This run uses the IHP SG13G2 PDK with a modified .lib file. The gates' delay, capacitance and power values were changed, so the results differ from those of the original IHP SG13G2. The other PDK files (.lef, .gds, wire RC) are unchanged.

File: src/rtl/data_receiver_pkg.sv
// Shared constants and state encoding for the framed serial link receiver.
package data_receiver_pkg;

    localparam int unsigned RX_WIDTH       = 64;
    localparam int unsigned RX_TIMEOUT     = 1024;
    localparam int unsigned RX_SYNC_STAGES = 2;

    typedef enum logic [1:0] {
        ST_IDLE    = 2'd0,
        ST_RECEIVE = 2'd1,
        ST_DRAIN   = 2'd2
    } rx_state_e;

endpackage

File: src/rtl/data_receiver_synchronizer.sv
// Multi-flop synchronizer for one asynchronous line input; clears to 0 on reset.
module data_receiver_synchronizer #(
    parameter int unsigned STAGES = 2
) (
    input  logic clk,
    input  logic rst,
    input  logic d,
    output logic q
);

    logic [STAGES-1:0] ff_q;

    always_ff @(posedge clk or negedge rst) begin
        if (!rst) begin
            ff_q <= '0;
        end else begin
            ff_q <= {ff_q[STAGES-2:0], d};
        end
    end

    assign q = ff_q[STAGES-1];

endmodule

File: src/rtl/data_receiver.sv
// Deserializes MSB-first frames from the serial link into WIDTH-bit words,
// flagging short, overrun and stalled frames with a frame_error strobe.
module data_receiver
    import data_receiver_pkg::*;
#(
    parameter int unsigned WIDTH       = RX_WIDTH,
    parameter int unsigned SYNC_STAGES = RX_SYNC_STAGES,
    parameter int unsigned TIMEOUT     = RX_TIMEOUT
) (
    input  logic             clk,
    input  logic             rst,
    input  logic             rx_transmission,
    input  logic             rx_clock,
    input  logic             rx_data,
    output logic [WIDTH-1:0] out_data,
    output logic             valid,
    output logic             frame_error,
    output logic             busy
);

    localparam int unsigned CNT_W  = $clog2(WIDTH + 2);
    localparam int unsigned TMO_W  = $clog2(TIMEOUT);
    localparam int unsigned WARM_W = $clog2(SYNC_STAGES + 2);

    localparam logic [CNT_W-1:0]  CNT_FULL  = CNT_W'(WIDTH);
    localparam logic [CNT_W-1:0]  CNT_OVER  = CNT_W'(WIDTH + 1);
    localparam logic [TMO_W-1:0]  TMO_LAST  = TMO_W'(TIMEOUT - 1);
    localparam logic [WARM_W-1:0] WARM_DONE = WARM_W'(SYNC_STAGES + 1);

    logic s_transmission;
    logic s_clock;
    logic s_data;

    data_receiver_synchronizer #(.STAGES(SYNC_STAGES)) u_sync_transmission (
        .clk (clk),
        .rst (rst),
        .d   (rx_transmission),
        .q   (s_transmission)
    );

    data_receiver_synchronizer #(.STAGES(SYNC_STAGES)) u_sync_clock (
        .clk (clk),
        .rst (rst),
        .d   (rx_clock),
        .q   (s_clock)
    );

    data_receiver_synchronizer #(.STAGES(SYNC_STAGES)) u_sync_data (
        .clk (clk),
        .rst (rst),
        .d   (rx_data),
        .q   (s_data)
    );

    rx_state_e         state_q, state_d;
    logic [WIDTH-1:0]  shift_q, shift_d;
    logic [CNT_W-1:0]  cnt_q, cnt_d;
    logic [TMO_W-1:0]  tmo_q, tmo_d;
    logic [WARM_W-1:0] warm_q, warm_d;
    logic              trans_dly_q;
    logic              clock_dly_q;
    logic [WIDTH-1:0]  out_data_d;
    logic              valid_d;
    logic              frame_error_d;
    logic              busy_d;

    logic trans_rise;
    logic trans_fall;
    logic clock_rise;

    assign trans_rise = s_transmission & ~trans_dly_q;
    assign trans_fall = ~s_transmission & trans_dly_q;
    assign clock_rise = s_clock & ~clock_dly_q;

    // State and registered outputs.
    always_ff @(posedge clk or negedge rst) begin
        if (!rst) begin
            state_q     <= ST_IDLE;
            shift_q     <= '0;
            cnt_q       <= '0;
            tmo_q       <= '0;
            warm_q      <= '0;
            trans_dly_q <= 1'b0;
            clock_dly_q <= 1'b0;
            out_data    <= '0;
            valid       <= 1'b0;
            frame_error <= 1'b0;
            busy        <= 1'b0;
        end else begin
            state_q     <= state_d;
            shift_q     <= shift_d;
            cnt_q       <= cnt_d;
            tmo_q       <= tmo_d;
            warm_q      <= warm_d;
            trans_dly_q <= s_transmission;
            clock_dly_q <= s_clock;
            out_data    <= out_data_d;
            valid       <= valid_d;
            frame_error <= frame_error_d;
            busy        <= busy_d;
        end
    end

    // Next-state and output decode.
    always_comb begin
        state_d       = state_q;
        shift_d       = shift_q;
        cnt_d         = cnt_q;
        tmo_d         = tmo_q;
        out_data_d    = out_data;
        valid_d       = 1'b0;
        frame_error_d = 1'b0;
        warm_d        = (warm_q == WARM_DONE) ? warm_q : warm_q + WARM_W'(1);

        unique case (state_q)
            ST_IDLE: begin
                // Until the synchronizers have flushed after reset, a high line
                // means we joined mid-frame and must wait it out.
                if (warm_q != WARM_DONE) begin
                    if (s_transmission) begin
                        state_d = ST_DRAIN;
                    end
                end else if (trans_rise) begin
                    shift_d = '0;
                    cnt_d   = '0;
                    tmo_d   = '0;
                    state_d = ST_RECEIVE;
                end
            end
            ST_RECEIVE: begin
                if (clock_rise) begin
                    shift_d = {shift_q[WIDTH-2:0], s_data};
                    cnt_d   = (cnt_q == CNT_OVER) ? cnt_q : cnt_q + CNT_W'(1);
                    tmo_d   = '0;
                end
                // A bit arriving with the frame close counts toward the check.
                if (trans_fall) begin
                    if (cnt_d == CNT_FULL) begin
                        out_data_d = shift_d;
                        valid_d    = 1'b1;
                    end else begin
                        frame_error_d = 1'b1;
                    end
                    state_d = ST_IDLE;
                end else if (!clock_rise) begin
                    if (tmo_q == TMO_LAST) begin
                        frame_error_d = 1'b1;
                        state_d       = ST_DRAIN;
                    end else begin
                        tmo_d = tmo_q + TMO_W'(1);
                    end
                end
            end
            ST_DRAIN: begin
                if (!s_transmission) begin
                    state_d = ST_IDLE;
                end
            end
            default: state_d = ST_IDLE;
        endcase

        busy_d = (state_d != ST_IDLE);
    end

endmodule

File: config.mk
export PLATFORM = ihp-sg13g2
export DESIGN_NAME = data_receiver
export DESIGN_NICKNAME = d
export VERILOG_FILES = /design/src/rtl/data_receiver_pkg.sv /design/src/rtl/data_receiver_synchronizer.sv /design/src/rtl/data_receiver.sv
export SDC_FILE = /design/constraint.sdc
export NUM_CORES = 1
export LEC_CHECK = 0
export BUFFER_PORTS_ARGS = -buffer_cell sg13g2_buf_1
export CAP_MARGIN = 15
export CORE_AREA = 20 20 178 181
export CTS_BUF_LIST = sg13g2_buf_8 sg13g2_buf_16
export CTS_CLUSTER_DIAMETER = 120
export DETAILED_ROUTE_END_ITERATION = 16
export DIE_AREA = 0 0 198 201
export GPL_TIMING_DRIVEN = 0
export LIB_FILES = /design/modified/sg13g2_stdcell_typ_1p20V_25C.lib
export PLACE_DENSITY_LB_ADDON = 0.25
export SLEW_MARGIN = 40
export SYNTH_ARGS = -nofsm -noshare
export SYNTH_HDL_FRONTEND = slang
export SYNTH_SLANG_ARGS = --single-unit
File: constraint.sdc
create_clock -name clk -period 1.65 [get_ports clk]
set_input_delay 0.0825 -clock clk [delete_from_list [all_inputs] [get_ports clk]]
set_output_delay 0.0825 -clock clk [all_outputs]
set_load 0.01 [all_outputs]
File: ihp-sg13g2_excerpts/config.mk
# From ihp-sg13g2/config.mk (excerpt)
# The design's config.mk overrides what is set with ?=.
export DONT_USE_CELLS += \
sg13g2_lgcp_1 \
sg13g2_sighold \
sg13g2_slgcp_1 \
sg13g2_dfrbp_2
export CORE_MARGIN ?= 17.5
export PLACE_DENSITY ?= 0.65
export MIN_ROUTING_LAYER    ?= Metal2
export MAX_ROUTING_LAYER    ?= Metal5
File: ihp-sg13g2_excerpts/tech.lef
# From ihp-sg13g2/lef/sg13g2_tech.lef (excerpt)
LAYER Metal2
  TYPE ROUTING ;
  DIRECTION VERTICAL ;
  PITCH 0.48 ;
  WIDTH 0.20 ;
END Metal2
LAYER Metal3
  TYPE ROUTING ;
  DIRECTION HORIZONTAL ;
  PITCH 0.42 ;
  WIDTH 0.20 ;
END Metal3
LAYER Metal4
  TYPE ROUTING ;
  DIRECTION VERTICAL ;
  PITCH 0.48 ;
  WIDTH 0.20 ;
END Metal4
LAYER Metal5
  TYPE ROUTING ;
  DIRECTION HORIZONTAL ;
  PITCH 0.42 ;
  WIDTH 0.20 ;
END Metal5
# From ihp-sg13g2/lef/sg13g2_stdcell.lef (excerpt)
SITE CoreSite
  CLASS CORE ;
  SIZE 0.48 BY 3.78 ;
END CoreSite
File: ihp-sg13g2_excerpts/setRC.tcl
# From ihp-sg13g2/setRC.tcl (excerpt)
# Resistance in kohm and capacitance in pF, per um of wire. Final timing uses extracted values instead.
set_layer_rc -layer Metal2 -resistance 2.53519E-03 -capacitance 1.69121E-04
set_layer_rc -layer Metal3 -resistance 1.54329E-03 -capacitance 1.82832E-04
set_layer_rc -layer Metal4 -resistance 6.31424E-04 -capacitance 1.66454E-04
set_layer_rc -layer Metal5 -resistance 6.84051E-04 -capacitance 8.57431E-05
set_wire_rc -signal -resistance 2.07259E-03 -capacitance 1.73072E-04
set_wire_rc -clock -resistance 2.48603E-03 -capacitance 1.44812E-04
File: ihp-sg13g2_excerpts/modified/cells.lib
/* modified .lib (not the original values) */
/* Excerpt of the modified library that the flow read. Cells: for some kinds of gate, the type with
   the most total area after synthesis (run 1). It also covers part of the worst setup path after
   synthesis (run 1). Some of that path's arcs have their delay table, with only the index points
   near the path's slews and loads. Where several tables fit an arc's edges, the slowest sets its
   delay; tables that set no delay on this path are left out. The other tables are samples, cut to
   their first index points. Everything else is left out. */
/* /design/modified/sg13g2_stdcell_typ_1p20V_25C.lib (modified) */
library (sg13g2_stdcell_typ_1p20V_25C) {
  delay_model : table_lookup;
  capacitive_load_unit (1,pf);
  leakage_power_unit : "1pW";
  time_unit : "1ns";
  voltage_unit : "1V";
  input_threshold_pct_fall : 50;
  input_threshold_pct_rise : 50;
  nom_voltage : 1.2;
  output_threshold_pct_fall : 50;
  output_threshold_pct_rise : 50;
  slew_lower_threshold_pct_fall : 20;
  slew_lower_threshold_pct_rise : 20;
  slew_upper_threshold_pct_fall : 80;
  slew_upper_threshold_pct_rise : 80;
  power_lut_template (POWER_7x7ds1) {
    variable_1 : input_transition_time;
    variable_2 : total_output_net_capacitance;
  }
  lu_table_template (TIMING_DELAY_7x7ds1) {
    variable_1 : input_net_transition;
    variable_2 : total_output_net_capacitance;
  }
  power_lut_template (passive_POWER_7x1ds1) {
    variable_1 : input_transition_time;
  }
  cell (sg13g2_a21oi_1) {
    area : 9.072;
    cell_leakage_power : 62.9624;
    pin (Y) {
      direction : "output";
      function : "!((A1*A2)+B1)";
      timing () {
        related_pin : "A1";
        timing_sense : negative_unate;
        timing_type : combinational;
        cell_rise (TIMING_DELAY_7x7ds1) {
          index_1 ("0.0186, 0.0966");
          index_2 ("0.001, 0.0234");
          values ( \
            "0.0548849, 0.209083", \
            "0.0849979, 0.24706" \
          );
        }
      }
    }
    pin (A1) {
      direction : "input";
      capacitance : 0.00271253;
    }
    pin (A2) {
      direction : "input";
      capacitance : 0.00274454;
    }
    pin (B1) {
      direction : "input";
      capacitance : 0.00259046;
    }
  }
  cell (sg13g2_and3_1) {
    area : 12.7008;
    cell_leakage_power : 175.994;
    pin (X) {
      direction : "output";
      function : "(A*B*C)";
      timing () {
        related_pin : "A";
        timing_sense : positive_unate;
        timing_type : combinational;
        cell_rise (TIMING_DELAY_7x7ds1) {
          index_1 ("0.0186, 0.0966, 0.174");
          index_2 ("0.001, 0.0234");
          values ( \
            "0.0701223, 0.129096", \
            "0.094926, 0.154298", \
            "0.112982, 0.173552" \
          );
        }
      }
    }
    pin (A) {
      direction : "input";
      capacitance : 0.00205393;
    }
    pin (B) {
      direction : "input";
      capacitance : 0.00203667;
    }
    pin (C) {
      direction : "input";
      capacitance : 0.00204321;
    }
  }
  cell (sg13g2_buf_16) {
    area : 45.36;
    cell_leakage_power : 969.773;
    pin (X) {
      direction : "output";
      function : "A";
      timing () {
        related_pin : "A";
        timing_sense : positive_unate;
        timing_type : combinational;
        cell_rise (TIMING_DELAY_7x7ds1) {
          index_1 ("0.0186, 0.0966, 0.174, 0.3294");
          index_2 ("0.001, 0.3744");
          values ( \
            "0.0671635, 0.15593", \
            "0.112332, 0.202531", \
            "0.141631, 0.23425", \
            "0.184238, 0.281965" \
          );
        }
      }
    }
    pin (A) {
      direction : "input";
      capacitance : 0.0117644;
    }
  }
  cell (sg13g2_dfrbpq_1) {
    area : 48.9888;
    cell_leakage_power : 280.784;
    pin (Q) {
      direction : "output";
      function : "IQ";
      timing () {
        related_pin : "CLK";
        timing_sense : non_unate;
        timing_type : rising_edge;
        cell_rise (TIMING_DELAY_7x7ds1) {
          index_1 ("0.0186, 0.0966");
          index_2 ("0.001, 0.0234, 0.039");
          values ( \
            "0.128176, 0.181676, 0.217195", \
            "0.158984, 0.212956, 0.24857" \
          );
        }
      }
    }
    pin (CLK) {
      direction : "input";
      capacitance : 0.00188338;
      internal_power () {
        rise_power (passive_POWER_7x1ds1) {
          index_1 ("0.0186, 0.0966");
          values ( \
            "0.0082851, 0.00799537" \
          );
        }
      }
    }
    pin (D) {
      direction : "input";
      capacitance : 0.000965342;
    }
    pin (RESET_B) {
      direction : "input";
      capacitance : 0.00345893;
    }
    ff (IQ,IQN) {
      clear : "RESET_B'";
      clocked_on : "CLK";
      next_state : "D";
    }
  }
  cell (sg13g2_inv_1) {
    area : 5.4432;
    cell_leakage_power : 39.062;
    pin (Y) {
      direction : "output";
      function : "!(A)";
      timing () {
        related_pin : "A";
        timing_sense : negative_unate;
        timing_type : combinational;
        cell_rise (TIMING_DELAY_7x7ds1) {
          index_1 ("0.0186, 0.0966");
          index_2 ("0.001, 0.0234");
          values ( \
            "0.0185082, 0.0764072", \
            "0.0358501, 0.114641" \
          );
        }
      }
    }
    pin (A) {
      direction : "input";
      capacitance : 0.00240866;
    }
  }
  cell (sg13g2_mux2_1) {
    area : 18.144;
    cell_leakage_power : 248.802;
    pin (X) {
      direction : "output";
      function : "(!S*A0)+(S*A1)";
      timing () {
        related_pin : "S";
        timing_sense : negative_unate;
        timing_type : combinational;
        when : "(A0 * !A1)";
        cell_fall (TIMING_DELAY_7x7ds1) {
          index_1 ("0.0186, 0.0966, 0.174");
          index_2 ("0.001, 0.0234");
          values ( \
            "0.177417, 0.261996", \
            "0.22015, 0.304636", \
            "0.24738, 0.331716" \
          );
        }
      }
      internal_power () {
        related_pin : "S";
        rise_power (POWER_7x7ds1) {
          index_1 ("0.0186, 0.0966, 0.174");
          index_2 ("0.001, 0.0234");
          values ( \
            "0.00508299, 0.00529613", \
            "0.00503184, 0.00523417", \
            "0.00501437, 0.00517705" \
          );
        }
      }
    }
    pin (A0) {
      direction : "input";
      capacitance : 0.00266933;
    }
    pin (A1) {
      direction : "input";
      capacitance : 0.00276923;
    }
    pin (S) {
      direction : "input";
      capacitance : 0.0048483;
    }
  }
  cell (sg13g2_nand2_1) {
    area : 7.2576;
    cell_leakage_power : 51.1847;
    pin (Y) {
      direction : "output";
      function : "!(A*B)";
    }
    pin (A) {
      direction : "input";
      capacitance : 0.0023376;
    }
    pin (B) {
      direction : "input";
      capacitance : 0.00241228;
    }
  }
  cell (sg13g2_nand3_1) {
    area : 9.072;
    pin (Y) {
      direction : "output";
      function : "!(A*B*C)";
      timing () {
        related_pin : "B";
        timing_sense : negative_unate;
        timing_type : combinational;
        cell_fall (TIMING_DELAY_7x7ds1) {
          index_1 ("0.0186, 0.0966, 0.174");
          index_2 ("0.001, 0.0234, 0.039");
          values ( \
            "0.043185, 0.152801, 0.228132", \
            "0.0642337, 0.180683, 0.256393", \
            "0.0781139, 0.206235, 0.283268" \
          );
        }
      }
    }
    pin (A) {
      direction : "input";
      capacitance : 0.00233261;
    }
    pin (B) {
      direction : "input";
      capacitance : 0.00243769;
    }
    pin (C) {
      direction : "input";
      capacitance : 0.00241313;
    }
  }
  cell (sg13g2_nor2_1) {
    area : 7.2576;
    cell_leakage_power : 46.4372;
    pin (Y) {
      direction : "output";
      function : "!(A+B)";
    }
    pin (A) {
      direction : "input";
      capacitance : 0.00246295;
    }
    pin (B) {
      direction : "input";
      capacitance : 0.00236444;
    }
  }
  cell (sg13g2_nor4_2) {
    area : 21.7728;
    pin (Y) {
      direction : "output";
      function : "!(A+B+C+D)";
      timing () {
        related_pin : "C";
        timing_sense : negative_unate;
        timing_type : combinational;
        cell_rise (TIMING_DELAY_7x7ds1) {
          index_1 ("0.0186, 0.0966");
          index_2 ("0.001, 0.0468");
          values ( \
            "0.104298, 0.417817", \
            "0.131288, 0.447597" \
          );
        }
      }
    }
    pin (A) {
      direction : "input";
      capacitance : 0.00466469;
    }
    pin (B) {
      direction : "input";
      capacitance : 0.0046309;
    }
    pin (C) {
      direction : "input";
      capacitance : 0.00459437;
    }
    pin (D) {
      direction : "input";
      capacitance : 0.00448252;
    }
  }
  cell (sg13g2_o21ai_1) {
    area : 9.072;
    cell_leakage_power : 144.37;
    pin (Y) {
      direction : "output";
      function : "!((A1+A2)*B1)";
      timing () {
        related_pin : "A1";
        timing_sense : negative_unate;
        timing_type : combinational;
        cell_rise (TIMING_DELAY_7x7ds1) {
          index_1 ("0.0186, 0.0966");
          index_2 ("0.001, 0.0234");
          values ( \
            "0.0882308, 0.295188", \
            "0.12586, 0.337962" \
          );
        }
      }
      internal_power () {
        related_pin : "B1";
        rise_power (POWER_7x7ds1) {
          index_1 ("0.0186, 0.0966");
          index_2 ("0.001, 0.0234, 0.039");
          values ( \
            "0.000880331, 0.00114729, 0.00114333", \
            "0.000800608, 0.0010246, 0.00104486" \
          );
        }
      }
    }
    pin (A1) {
      direction : "input";
      capacitance : 0.00273096;
    }
    pin (A2) {
      direction : "input";
      capacitance : 0.00270589;
    }
    pin (B1) {
      direction : "input";
      capacitance : 0.0025998;
    }
  }
  cell (sg13g2_or2_1) {
    area : 9.072;
    cell_leakage_power : 79.2775;
    pin (X) {
      direction : "output";
      function : "(A+B)";
      timing () {
        related_pin : "A";
        timing_sense : positive_unate;
        timing_type : combinational;
        cell_rise (TIMING_DELAY_7x7ds1) {
          index_1 ("0.0186, 0.0966");
          index_2 ("0.001, 0.0234, 0.039");
          values ( \
            "0.079477, 0.172501, 0.233741", \
            "0.131878, 0.225639, 0.286955" \
          );
        }
      }
    }
    pin (A) {
      direction : "input";
      capacitance : 0.00246875;
    }
    pin (B) {
      direction : "input";
      capacitance : 0.00229712;
    }
  }
  cell (sg13g2_xnor2_1) {
    area : 14.5152;
    cell_leakage_power : 216.191;
    pin (Y) {
      direction : "output";
      function : "!(A^B)";
      timing () {
        related_pin : "A";
        timing_sense : non_unate;
        timing_type : combinational;
        cell_rise (TIMING_DELAY_7x7ds1) {
          index_1 ("0.0186, 0.0966");
          index_2 ("0.001, 0.0234");
          values ( \
            "0.0489565, 0.167773", \
            "0.073744, 0.196725" \
          );
        }
      }
    }
    pin (A) {
      direction : "input";
      capacitance : 0.004385;
    }
    pin (B) {
      direction : "input";
      capacitance : 0.00396888;
    }
  }
}
(results with the modified .lib)
Cells and area after synthesis (run 1), for the excerpt's cell types
Cells by type
  dfrbpq_1: number 160, total area 7838.2 µm²
  o21ai_1: number 147, total area 1333.6 µm²
  mux2_1: number 60, total area 1088.6 µm²
  nand2_1: number 135, total area 979.8 µm²
  inv_1: number 74, total area 402.8 µm²
  buf_16: number 8, total area 362.9 µm²
  a21oi_1: number 11, total area 99.8 µm²
  nand3_1: number 10, total area 90.7 µm²
  nor2_1: number 12, total area 87.1 µm²
  and3_1: number 5, total area 63.5 µm²
  or2_1: number 5, total area 45.4 µm²
  nor4_2: number 1, total area 21.8 µm²
  xnor2_1: number 1, total area 14.5 µm²
  other types (17): number 90, total area 968.8 µm²
  all cells: number 719, total area 13397.4 µm²

Cell delays on the worst setup path before layout (run 1)
Ideal clock, no wire load.
Launch
  path kind: reg2reg
  clock arrival at the launching flip-flop: 0.0000 ns
Arc by arc
  dfrbpq_1: pins CLK->Q, edges rise->rise, input transition 0.0000 ns, output load 0.0120 pF, arc delay 0.1470 ns
  buf_16: pins A->X, edges rise->rise, input transition 0.0486 ns, output load 0.0173 pF, arc delay 0.0884 ns
  nand3_1: pins B->Y, edges rise->fall, input transition 0.0238 ns, output load 0.0044 pF, arc delay 0.0614 ns
  nor2_2: pins B->Y, edges fall->rise, input transition 0.0505 ns, output load 0.0199 pF, arc delay 0.1157 ns
  mux2_2: pins S->X, edges rise->fall, input transition 0.1164 ns, output load 0.0094 pF, arc delay 0.2730 ns
  nor4_2: pins C->Y, edges fall->rise, input transition 0.0595 ns, output load 0.0120 pF, arc delay 0.1938 ns
  buf_16: pins A->X, edges rise->rise, input transition 0.1906 ns, output load 0.0913 pF, arc delay 0.1687 ns
  buf_16: pins A->X, edges rise->rise, input transition 0.0523 ns, output load 0.0489 pF, arc delay 0.0981 ns
  mux2_1: pins S->X, edges rise->fall, input transition 0.0331 ns, output load 0.0010 pF, arc delay 0.1852 ns
End of the path
  data arrival time: 1.3314 ns
  data required time: 1.5479 ns
  path slack: 0.2165 ns

(results with the modified .lib)
==> results_tabular.tex, run 1 <==
\begin{tabular}{lr}
\hline
Metric & Value \\
\hline
\multicolumn{2}{l}{\textbf{Timing}} \\
Final Setup Violations & 0 \\
Clk\_skew & 0.008707 ns \\
Setup repair after global routing missed its margin & yes \\
Relative slew slack & 0.8522 \\
Final-report hold violation count & 0 \\
WHS & 0.1541 ns \\
Final cycle utilization of the critical path & 0.9994 \\
Shortest period the worst path allows & 1.649 ns \\
Slew @ Worst Pin & 0.3706 ns \\
Number of max-slew violations in the final report & 0 \\
Max Clock Freq & about 610 MHz \\
Max-fanout violation count & 1 \\
\multicolumn{2}{l}{\textbf{Routing}} \\
Total iterations of the first detailed-routing run & 4 \\
Sum of routed wire segments on Metal2 & 13,170 um \\
Top routing layer in use & Metal5 \\
Final wirelength & 24,130 um \\
Metal3 WL & 10,360 um \\
Metal4 wire length & 602 um \\
Violation count after the first detailed-route iteration & 336 \\
Drt via density & 6.201 \\
Detail Route Antenna Nets & 0 \\
Detail-routed net length per standard cell & 26.17 um \\
Via Count & about 5,700 \\
Post-detailed-route DRC marker count & 0 \\
\multicolumn{2}{l}{\textbf{Logic synthesis}} \\
Number of storage elements in the synthesis netlist & 160 \\
Number of nets produced by synthesis & 724 \\
Post-synthesis cell count & slightly above 700 \\
Synth top area share & 0.5851 \\
Synth unique cells & 30 \\
Number of warnings reported in the yosys synthesis log & 1 \\
Main synth FF type & sg13g2\_dfrbpq\_1 \\
Most frequent cell after synthesis & sg13g2\_dfrbpq\_1 \\
Most frequent cells after synthesis & sg13g2\_dfrbpq\_1, sg13g2\_o21ai\_1, sg13g2\_nand2\_1, sg13g2\_inv\_1, sg13g2\_mux2\_1 \\
Average size of a mapped cell & 18.63 sq um \\
Largest area contributor in the synthesized netlist & sg13g2\_dfrbpq\_1 \\
Area of the mapped netlist & 0.01340 sq mm \\
Post-synthesis sequential area ratio & 0.5851 \\
Top post-synthesis cells by area & sg13g2\_dfrbpq\_1, sg13g2\_o21ai\_1, sg13g2\_mux2\_1 \\
\multicolumn{2}{l}{\textbf{Hold path}} \\
Class of the most critical hold timing path & flop to flop \\
Cells on Worst Hold Path & 0 \\
Capture endpoint of the worst hold path & u\_sync\_data.ff\_q[1]\$\_DFF\_PN0\_ \\
Start point of the worst min-delay path & u\_sync\_data.ff\_q[0]\$\_DFF\_PN0\_ \\
\multicolumn{2}{l}{\textbf{Die}} \\
Core Box Area & about 0.024 sq mm \\
Die extent in y & 201 um \\
Tapcells inserted & 0 \\
Top-Level Pins & 72 \\
Starting density of the core & 0.5491 \\
Die area & roughly 0.040 sq mm \\
Width of the chip & just under 200 um \\
Row cnt & 41 \\
\multicolumn{2}{l}{\textbf{Global routing}} \\
First-pass GRT wire length & 37,580 um \\
Tot GR Track Use & 0.08148 \\
Number of antenna violations at the first check in global routing & 0 \\
Maximum number of pins on one net before global-route repair & 17 \\
Via count of the first global-routing pass & 5,884 \\
Aggregate global routing overflow & 0 \\
\multicolumn{2}{l}{\textbf{CTS}} \\
CTS Sinks & 160 \\
Clock-pin slew of the registers on the worst-case setup and hold paths & $\sim$0.030 ns \\
Number of buffers on the longest clock path & 3 \\
CTS tree & built \\
Clock insertion delay at the later pin of the skew report & approximately 0.40 ns \\
CTS HTree Levels & 5 \\
Buffer cell driving the clock tree root & sg13g2\_buf\_8 \\
Number of CTS-inserted buffers & 49 \\
\multicolumn{2}{l}{\textbf{Power and ir drop}} \\
Gate power share & 0.076 \\
Switch Pwr & 1.390 mW \\
Leakage & 427.4 nW \\
Fraction of power spent switching nets & 0.1874 \\
P per Cell Area & 453.4 mW/mm\^{}2 \\
Worst IR Drop VDD & 15.86 mV \\
Sequential cell fraction of total power & 0.548 \\
Part of the power in the clock network & 0.376 \\
Internal power & 6.025 mW \\
\multicolumn{2}{l}{\textbf{Worst setup path}} \\
Nature of the critical path startpoint & flop \\
Origin of the critical flop-to-flop path & cnt\_q[2]\$\_DFFE\_PN0P\_ \\
Crit path max fanout & 8 \\
Critical path class & flop to flop \\
Logic depth of the worst register-to-register path & 10 \\
Flop2flop setup slack & 0.0009 ns \\
Type of destination of the critical path & flop \\
Data required time of the worst path & 1.95 ns \\
R2R Path End & out\_data[53]\$\_DFFE\_PN0P\_ \\
Crit path DAT & 1.95 ns \\
\multicolumn{2}{l}{\textbf{Placed design}} \\
Number of port buffers & 71 \\
GP Congestion & around 0.51 \\
Sum of net half-perimeters after detailed placement & 17,550 um \\
\multicolumn{2}{l}{\textbf{Finish}} \\
Number of inserted filler cells in the final layout & 1,076 \\
Core occupancy in the finished layout & 0.6703 \\
Share of layout cells above drive strength 1 & 0.1269 \\
P\&R area growth vs syn & 22.07\% \\
Total Nets Final & just over 900 \\
Count of antenna diodes in the layout & 0 \\
\multicolumn{2}{l}{\textbf{Status}} \\
Result of the run & finished, violations left \\
Violated checks & max-fanout violations \\
\multicolumn{2}{l}{\textbf{Flow run}} \\
Number of max-cap violations & 0 \\
\hline
\end{tabular}
## state kept, by name (all words and copies together), names as in the netlist
register,cells
out_data,64
shift_q,64
tmo_q,10
cnt_q,7
state_q,2
u_sync_clock.ff_q,2
u_sync_data.ff_q,2
u_sync_transmission.ff_q,2
warm_q,2
busy,1
clock_dly_q,1
frame_error,1
trans_dly_q,1
valid,1
## through the flow
stage	std cells	TNS, ns	total power, mW	instance area (sq um)	setup WS [ns]
4_1_cts	913	0	7.431	16190	0.0004738
3_5_place_dp	857	-39.96	4.624	14400	-0.7915
6_report	922	0	7.415	16360	0.0009224
5_1_grt	922	-2.036	7.700	16360	-0.07467
2_1_floorplan	719	0	4.414	13400	0.2165
3_3_place_gp	790	-293.92	4.590	13910	-1.872
## critical path: stages (launching register included)
cell and delay (ns):
sg13g2_dfrbpq_2 0.16, sg13g2_buf_16 0.08, sg13g2_nand3_1 0.07, sg13g2_nor2_2 0.09, sg13g2_mux2_2 0.26, sg13g2_nor4_2 0.24, sg13g2_buf_16 0.17, sg13g2_buf_16 0.10
sg13g2_buf_16 0.09, sg13g2_buf_2 0.10, sg13g2_mux2_1 0.20
## routing by layer
metal,up-vias,global-route usage
Metal2,2693,0.2074
Metal1,2902,-
Metal5,-,0
Metal4,2,0.001138
Metal3,120,0.1273
## logic make-up after synthesis
logic type | synth area share
xor+xnor | 0.002167
buf+inv | 0.09128
flops | 0.5851
mux | 0.08871
simple gates | 0.1223
compound gates | 0.1105
## power by group through the flow
| stage | sequential (mW) | combinational (mW) | clock, mW |
|---|---|---|---|
| finish | 4.06 | 0.567 | 2.79 |
| global route | 4.06 | 0.629 | 3.01 |
| CTS | 4.06 | 0.544 | 2.83 |
| detailed placement | 4.09 | 0.530 | 0 |
| global placement | 4.12 | 0.467 | 0 |
| floorplan | 4.09 | 0.326 | 0 |
## cell usage in the layout, fill, tap and decap left out, drive strengths merged, types with 6 or more instances in the layout
cell type,Yosys,layout
buf,53,253
nand3,10,10
mux2,65,65
and2,6,6
a21oi,11,11
dfrbpq,160,160
o21ai,147,147
inv,74,74
nand2b,8,8
nor2,14,14
nor3,6,6
nand2,135,135
## repair_timing
item / CTS / global route
setup endpoints to repair: 126 / 113
hold endpoints to repair: 3 / 0
pin swaps: 3 / 4
gates resized for setup: 32 / 21
hold buffers: 3 / 0
setup buffers: 4 / 9
## layout make-up
type	instances	area, sq um	share of cell area
inverters	74	402.8	0.02463
repair buffers	154	1439	0.08797
plain buffers	53	829.2	0.05070
flip-flops and latches	160	7844	0.4796
multi-input cells	432	4336	0.2651
clock buffers	49	1504	0.09197
## worst max path at each step
| stage | from | endpoint |
|---|---|---|
| global placement | rst | cnt_q[4]$_DFFE_PN0P_ |
| detailed placement | u_sync_clock.ff_q[1]$_DFF_PN0_ | out_data[61]$_DFFE_PN0P_ |
| CTS | cnt_q[2]$_DFFE_PN0P_ | out_data[25]$_DFFE_PN0P_ |
| floorplan | cnt_q[2]$_DFFE_PN0P_ | out_data[10]$_DFFE_PN0P_ |
| finish | cnt_q[2]$_DFFE_PN0P_ | out_data[53]$_DFFE_PN0P_ |
| global route | u_sync_clock.ff_q[1]$_DFF_PN0_ | out_data[61]$_DFFE_PN0P_ |
(Power assumes the default switching activity.)
==> run 2, diff against run 1 <==
- CORE_AREA: 20 20 178 181 -> 20 20 242 135
- DIE_AREA: 0 0 198 201 -> 0 0 262 155
- MAX_ROUTING_LAYER: unset -> Metal4
(results with the modified .lib)
==> run 2 against run 1 <==
Net effect: the run still ends with max-fanout violations unresolved; clock power about the same; global-route usage increased by 2.8 points; wire length decreased by 0.20%; clock-buffer cell count unchanged; largest cell class unchanged; via count decreased by 1.7%; non-clock buffer count increased by 4; sequential share of layout area decreased by 0.090 points.
==> results_tabular.tex, run 2 (same netlist as run 1, synthesis figures left out) <==
\begin{tabular}{lr}
\hline
Metric & Value \\
\hline
\multicolumn{2}{l}{\textbf{Status}} \\
Violated checks & max-fanout violations \\
Result of the run & finished, violations left \\
\multicolumn{2}{l}{\textbf{Timing}} \\
Number of max-slew violations in the final report & 0 \\
Slew @ Worst Pin & $\sim$0.4 ns \\
Final Setup Violations & 0 \\
Final cycle utilization of the critical path & 0.9550 \\
Post-route worst setup slack & 0.07432 ns \\
Final-report hold violation count & 0 \\
Max Clock Freq & $\sim$630 MHz \\
Relative slew slack & 0.8415 \\
Shortest period the worst path allows & around 1.6 ns \\
Setup repair after global routing missed its margin & no \\
Max-fanout violation count & 1 \\
Post-route setup TNS & 0 ns \\
Clk\_skew & around 0.0044 ns \\
\multicolumn{2}{l}{\textbf{Die}} \\
Width of the chip & 262 um \\
Core Box Area & 0.02431 sq mm \\
Tapcells inserted & 0 \\
Top-Level Pins & 72 \\
Starting density of the core & 0.5511 \\
Die area & 0.04061 sq mm \\
Row cnt & 29 \\
Die extent in y & 155 um \\
\multicolumn{2}{l}{\textbf{CTS}} \\
Clock insertion delay at the later pin of the skew report & approximately 0.4 ns \\
Clock-pin slew of the registers on the worst-case setup and hold paths & 0.03 ns \\
CTS HTree Levels & 5 \\
CTS Sinks & 160 \\
Number of buffers on the longest clock path & 3 \\
Buffer cell driving the clock tree root & sg13g2\_buf\_8 \\
CTS tree & built \\
Number of CTS-inserted buffers & just under 50 \\
\multicolumn{2}{l}{\textbf{Worst setup path}} \\
Worst stage delay on the critical path & roughly 0.26 ns \\
Cell at the slowest stage of the critical path & sg13g2\_mux2\_2 \\
Category of cells accounting for the largest share of critical-path delay & multiplexers \\
Critical path class & flop to flop \\
Nature of the critical path startpoint & flop \\
Worst-path cell chain & buf\_16 > nand3\_1 > nor2\_2 > mux2\_2 > nor4\_2 > buf\_16 > buf\_1 > mux2\_2 \\
Worst path bufs/invs & 3 \\
Crit path max fanout & 8 \\
Type of destination of the critical path & flop \\
Crit path DAT & between 1.5 and 2 ns \\
Data required time of the worst path & 1.94 ns \\
\multicolumn{2}{l}{\textbf{Routing}} \\
Final wirelength & 24,080 um \\
Via Count & 5,622 \\
Violation count after the first detailed-route iteration & $\sim$410 \\
Detail-routed net length per standard cell & between 20 and 30 um \\
Post-detailed-route DRC marker count & 0 \\
Detail Route Antenna Nets & 0 \\
Drt via density & 6.071 \\
Total iterations of the first detailed-routing run & 4 \\
\multicolumn{2}{l}{\textbf{Placed design}} \\
Post-place setup slack & -0.8171 ns \\
Number of port buffers & 71 \\
GP Congestion & 0.5885 \\
Sum of net half-perimeters after detailed placement & 17,040 um \\
Cell count after placement & 855 \\
Cell area reported after detailed placement & 0.01438 sq mm \\
\multicolumn{2}{l}{\textbf{Global routing}} \\
Number of antenna violations at the first check in global routing & 0 \\
Maximum number of pins on one net before global-route repair & 17 \\
Via count of the first global-routing pass & 5,814 \\
First-pass GRT wire length & 37,860 um \\
Aggregate global routing overflow & 0 \\
Busiest grt layer & Metal2 \\
Tot GR Track Use & 0.1094 \\
Global-route Metal3 utilization & 0.1187 \\
GR Util Metal2 & 0.2064 \\
Metal4 layer usage reported by global route & 0.0004355 \\
\multicolumn{2}{l}{\textbf{Finish}} \\
Most common library cell in the layout ignoring fill and taps & sg13g2\_dfrbpq\_1 \\
Total Nets Final & about 930 \\
Number of inserted filler cells in the final layout & 1,099 \\
Count of antenna diodes in the layout & 0 \\
Final cell area excluding filler cells & 0.01639 sq mm \\
P\&R area growth vs syn & 22.33\% \\
Non-filler cells in the finished layout & 926 \\
Largest registers in the final layout & out\_data: 64 flops, shift\_q: 64 flops, tmo\_q: 10 flops \\
Share of layout cells above drive strength 1 & 0.1296 \\
Top library cells by usage in the layout, fill and taps aside & sg13g2\_dfrbpq\_1, sg13g2\_buf\_1, sg13g2\_o21ai\_1 \\
\multicolumn{2}{l}{\textbf{Power and ir drop}} \\
P per Cell Area & 455.0 mW/mm\^{}2 \\
Overall Power & 7.457 mW \\
Worst IR Drop VDD & 6.463 mV \\
Leakage & between 400 and 500 nW \\
\multicolumn{2}{l}{\textbf{Hold path}} \\
Class of the most critical hold timing path & flop to flop \\
\multicolumn{2}{l}{\textbf{Flow run}} \\
Number of max-cap violations & 0 \\
\hline
\end{tabular}
run 2: cell count changes in the layout (fill, tap and decap cells not counted), sizes merged:
cell	change
buf	+4
run 2: path summary, 6_finish.rpt:
kind / from / to / slack [ns] / depth (start not counted)
worst max register to register: cnt_q[2]$_DFFE_PN0P_ / out_data[0]$_DFFE_PN0P_ / 0.07 / 8
worst min register to register: u_sync_transmission.ff_q[0]$_DFF_PN0_ / u_sync_transmission.ff_q[1]$_DFF_PN0_ / 0.16 / 0
worst max-delay path: cnt_q[2]$_DFFE_PN0P_ / out_data[0]$_DFFE_PN0P_ / 0.07 / 8
worst min-delay path: u_sync_transmission.ff_q[0]$_DFF_PN0_ / u_sync_transmission.ff_q[1]$_DFF_PN0_ / 0.16 / 0
max in group asynchronous: rst / out_data[7]$_DFFE_PN0P_ / 0.77 / 5
min in group asynchronous: rst / tmo_q[9]$_DFFE_PN0P_ / 0.23 / 3
run 2: final cells by class:
type	count	area, sq um	area share
flip-flops and latches	160	7845	0.4787
multi-input cells	432	4345	0.2651
clock buffers	49	1504	0.09177
repair buffers	158	1462	0.08923
plain buffers	53	829.2	0.05059
inverters	74	402.8	0.02458
run 2: routing by layer:
metal   share of wire  wire length, um  vias up
Metal4          0.021              499        0
Metal3           0.42            10210      107
Metal5              0                0        -
Metal2           0.56            13370     2605
Metal1              -                -     2910
run 2: power breakdown:
group,total [mW],switching (mW),internal [mW]
Sequential,4.07,0.0380,4.03
Clock,2.81,1.00,1.80
Combinational,0.585,0.380,0.204
Total,7.46,1.42,6.03
run 2: what timing repair did:
item / 4_1_cts / 5_1_grt
hold buffers: 3 / 0
hold endpoints to repair: 3 / 0
setup buffers: 18 / 5
gates resized for setup: 41 / 17
setup endpoints to repair: 126 / 123
pin swaps: 4 / 7
run 2: worst register-to-register path: cells and delay by family (launching register included):
family | cells | stage delay [ns]
multiplexers | 2 | 0.52
buffers and inverters | 3 | 0.41
AND/OR/NAND/NOR | 3 | 0.39
flip-flops | 1 | 0.16
run 2: through the flow:
stage,hold WS (ns),utilization
floorplan,0.1089,-
global placement,0.1501,0.5723
detailed placement,0.1505,0.5917
CTS,0.1565,0.6735
global route,0.1583,0.6742
finish,0.1554,0.6742
==> run 3, diff against run 2 <==
- CORE_AREA: 20 20 242 135 -> 20 20 178 181
- DIE_AREA: 0 0 262 155 -> 0 0 198 201
- PLACE_DENSITY: unset -> 0.76
- PLACE_DENSITY_LB_ADDON: 0.25 -> unset
(results with the modified .lib)
==> run 3 against run 2 <==
Net effect: cell count fell by 1.5%; critical path depth did not move; sequential power barely moved; non-clock buffer count fell by 14; register-to-register slack got worse by 0.02 ns; critical path type unchanged; worst hold slack barely moved; core utilization fell by 0.89 points; largest cell class unchanged; wire length rose by 4.0%; the run still ends with max-fanout violations unresolved; global-route usage rose by 0.80 points.
==> results_tabular.tex, run 3 (same netlist as run 1, synthesis figures left out) <==
\begin{tabular}{lr}
\hline
Metric & Value \\
\hline
\multicolumn{2}{l}{\textbf{Status}} \\
Result of the run & finished, violations left \\
Violated checks & max-fanout violations \\
\multicolumn{2}{l}{\textbf{Power and ir drop}} \\
P per Cell Area & 454.4 mW/mm\^{}2 \\
Leakage & around 430 nW \\
Worst IR Drop VDD & around 4.3 mV \\
\multicolumn{2}{l}{\textbf{Finish}} \\
Total Nets Final & about 900 \\
P\&R area growth vs syn & 21.17\% \\
Core occupancy in the finished layout & 0.6653 \\
Final cell area excluding filler cells & 0.01623 sq mm \\
Count of antenna diodes in the layout & 0 \\
Most common library cell in the layout ignoring fill and taps & sg13g2\_dfrbpq\_1 \\
Largest registers in the final layout & out\_data: 64 flops, shift\_q: 64 flops, tmo\_q: 10 flops \\
Share of layout cells above drive strength 1 & 0.1283 \\
Top library cells by usage in the layout, fill and taps aside & sg13g2\_dfrbpq\_1, sg13g2\_o21ai\_1, sg13g2\_buf\_1 \\
\multicolumn{2}{l}{\textbf{Global routing}} \\
Tot GR Track Use & 0.1175 \\
Aggregate global routing overflow & 0 \\
Via count of the first global-routing pass & 5,924 \\
Maximum number of pins on one net before global-route repair & 17 \\
Number of antenna violations at the first check in global routing & 0 \\
First-pass GRT wire length & slightly below 40,000 um \\
\multicolumn{2}{l}{\textbf{Worst setup path}} \\
Crit path max fanout & 8 \\
Nature of the critical path startpoint & flop \\
Most prevalent standard cell on the critical path & sg13g2\_buf\_16 \\
Crit path DAT & 1.89 ns \\
Type of destination of the critical path & flop \\
Critical path class & flop to flop \\
Logic depth of the worst register-to-register path & 8 \\
Origin of the critical flop-to-flop path & u\_sync\_clock.ff\_q[1]\$\_DFF\_PN0\_ \\
Cell at the slowest stage of the critical path & sg13g2\_mux2\_2 \\
Endpoint of the most critical setup path & out\_data[44]\$\_DFFE\_PN0P\_ \\
Worst setup path startpoint & u\_sync\_clock.ff\_q[1]\$\_DFF\_PN0\_ \\
Worst stage delay on the critical path & 0.27 ns \\
R2R Path End & out\_data[44]\$\_DFFE\_PN0P\_ \\
Data required time of the worst path & around 1.9 ns \\
Flop2flop setup slack & between 0.05 and 0.06 ns \\
Worst-path cell chain & nand3b\_1 > nor2\_2 > mux2\_2 > nor4\_2 > buf\_16 > buf\_16 > buf\_16 > mux2\_1 \\
\multicolumn{2}{l}{\textbf{Die}} \\
Die area & 0.03980 sq mm \\
Tapcells inserted & 0 \\
Row cnt & 41 \\
Starting density of the core & 0.5491 \\
Core Box Area & 0.02440 sq mm \\
Die extent in y & 201 um \\
Top-Level Pins & 72 \\
Width of the chip & 198 um \\
\multicolumn{2}{l}{\textbf{Timing}} \\
Post-route setup TNS & 0 ns \\
Relative slew slack & 0.8535 \\
Final Setup Violations & 0 \\
Shortest period the worst path allows & 1.595 ns \\
Final cycle utilization of the critical path & 0.9668 \\
Max-fanout violation count & 1 \\
Number of max-slew violations in the final report & 0 \\
Max Clock Freq & 626.9 MHz \\
WHS & 0.1554 ns \\
Final-report hold violation count & 0 \\
Slew @ Worst Pin & between 0.3 and 0.4 ns \\
Clk\_skew & 0.005915 ns \\
\multicolumn{2}{l}{\textbf{Routing}} \\
Final wirelength & approximately 25,000 um \\
Sum of routed wire segments on Metal2 & 13,890 um \\
Drt via density & 6.313 \\
Post-detailed-route DRC marker count & 0 \\
Metal4 wire length & 885 um \\
Total iterations of the first detailed-routing run & 4 \\
Via Count & around 5,800 \\
Metal3 WL & 10,270 um \\
Detail Route Antenna Nets & 0 \\
Violation count after the first detailed-route iteration & 442 \\
Detail-routed net length per standard cell & approximately 27 um \\
\multicolumn{2}{l}{\textbf{CTS}} \\
Clock insertion delay at the later pin of the skew report & about 0.4 ns \\
CTS HTree Levels & 5 \\
Number of buffers on the longest clock path & 3 \\
CTS Sinks & 160 \\
Buffer cell driving the clock tree root & sg13g2\_buf\_8 \\
Number of CTS-inserted buffers & 49 \\
Clock-pin slew of the registers on the worst-case setup and hold paths & 0.03 ns \\
CTS tree & built \\
\multicolumn{2}{l}{\textbf{Placed design}} \\
Cell area reported after detailed placement & 0.01438 sq mm \\
Number of port buffers & 71 \\
Sum of net half-perimeters after detailed placement & about 18,000 um \\
GP Congestion & $\sim$0.64 \\
\multicolumn{2}{l}{\textbf{Hold path}} \\
Class of the most critical hold timing path & flop to flop \\
Start point of the worst min-delay path & u\_sync\_data.ff\_q[0]\$\_DFF\_PN0\_ \\
\multicolumn{2}{l}{\textbf{Flow run}} \\
Number of max-cap violations & 0 \\
\hline
\end{tabular}
-- run 3: timing repair --
item                                   in CTS  in global routing
hold buffers                                3                  0
setup buffers                               4                  4
setup endpoints to repair                 126                118
resized for setup                          28                 31
pin swaps                                   2                  4
endpoints found under the hold margin       3                  0
-- run 3: through the flow --
step,cells,worst slack [ns],power (mW)
after floorplan,719,0.2165,4.414
after global placement,790,-1.799,4.583
after detailed placement,854,-0.8021,4.618
after CTS,910,0.0001115,7.421
after global routing,912,-0.04001,7.635
final,912,0.05479,7.377
-- run 3: cell type report --
type,count,area (sq um)
fillers,1108,8167
plain buffers,51,760.2
clock buffers,49,1504
multi-input cells,432,4340
flip-flops and latches,160,7845
repair buffers,146,1381
inverters,74,402.8
-- run 3: routing by layer --
layer   vias up  share of wire  global-route usage
Metal1     2886              -                   -
Metal2     2717           0.55              0.2257
Metal3      154           0.41              0.1242
Metal4        0          0.035           0.0004552
Metal5        -              0                   -
-- run 3: where the power goes --
part,switching (mW),internal [mW]
Combinational,0.360,0.156
Clock,0.985,1.80
Sequential,0.0458,4.03
-- run 3: critical path, delay by kind of cell, from the launching register on --
kind                   cells  cell delay [ns]
multiplexers               2             0.48
AND/OR/NAND/NOR            3             0.46
buffers and inverters      3             0.38
flip-flops                 1             0.16
-- run 3: how the worst min path moves through the flow --
stage                                     end  slack, ns  depth (start not counted)
3_3_place_gp    u_sync_data.ff_q[1]$_DFF_PN0_       0.15                          0
4_1_cts         u_sync_data.ff_q[1]$_DFF_PN0_       0.16                          0
2_1_floorplan  u_sync_clock.ff_q[0]$_DFF_PN0_       0.11                          0
5_1_grt         u_sync_data.ff_q[1]$_DFF_PN0_       0.16                          0
3_5_place_dp    u_sync_data.ff_q[1]$_DFF_PN0_       0.15                          0
6_report        u_sync_data.ff_q[1]$_DFF_PN0_       0.16                          0
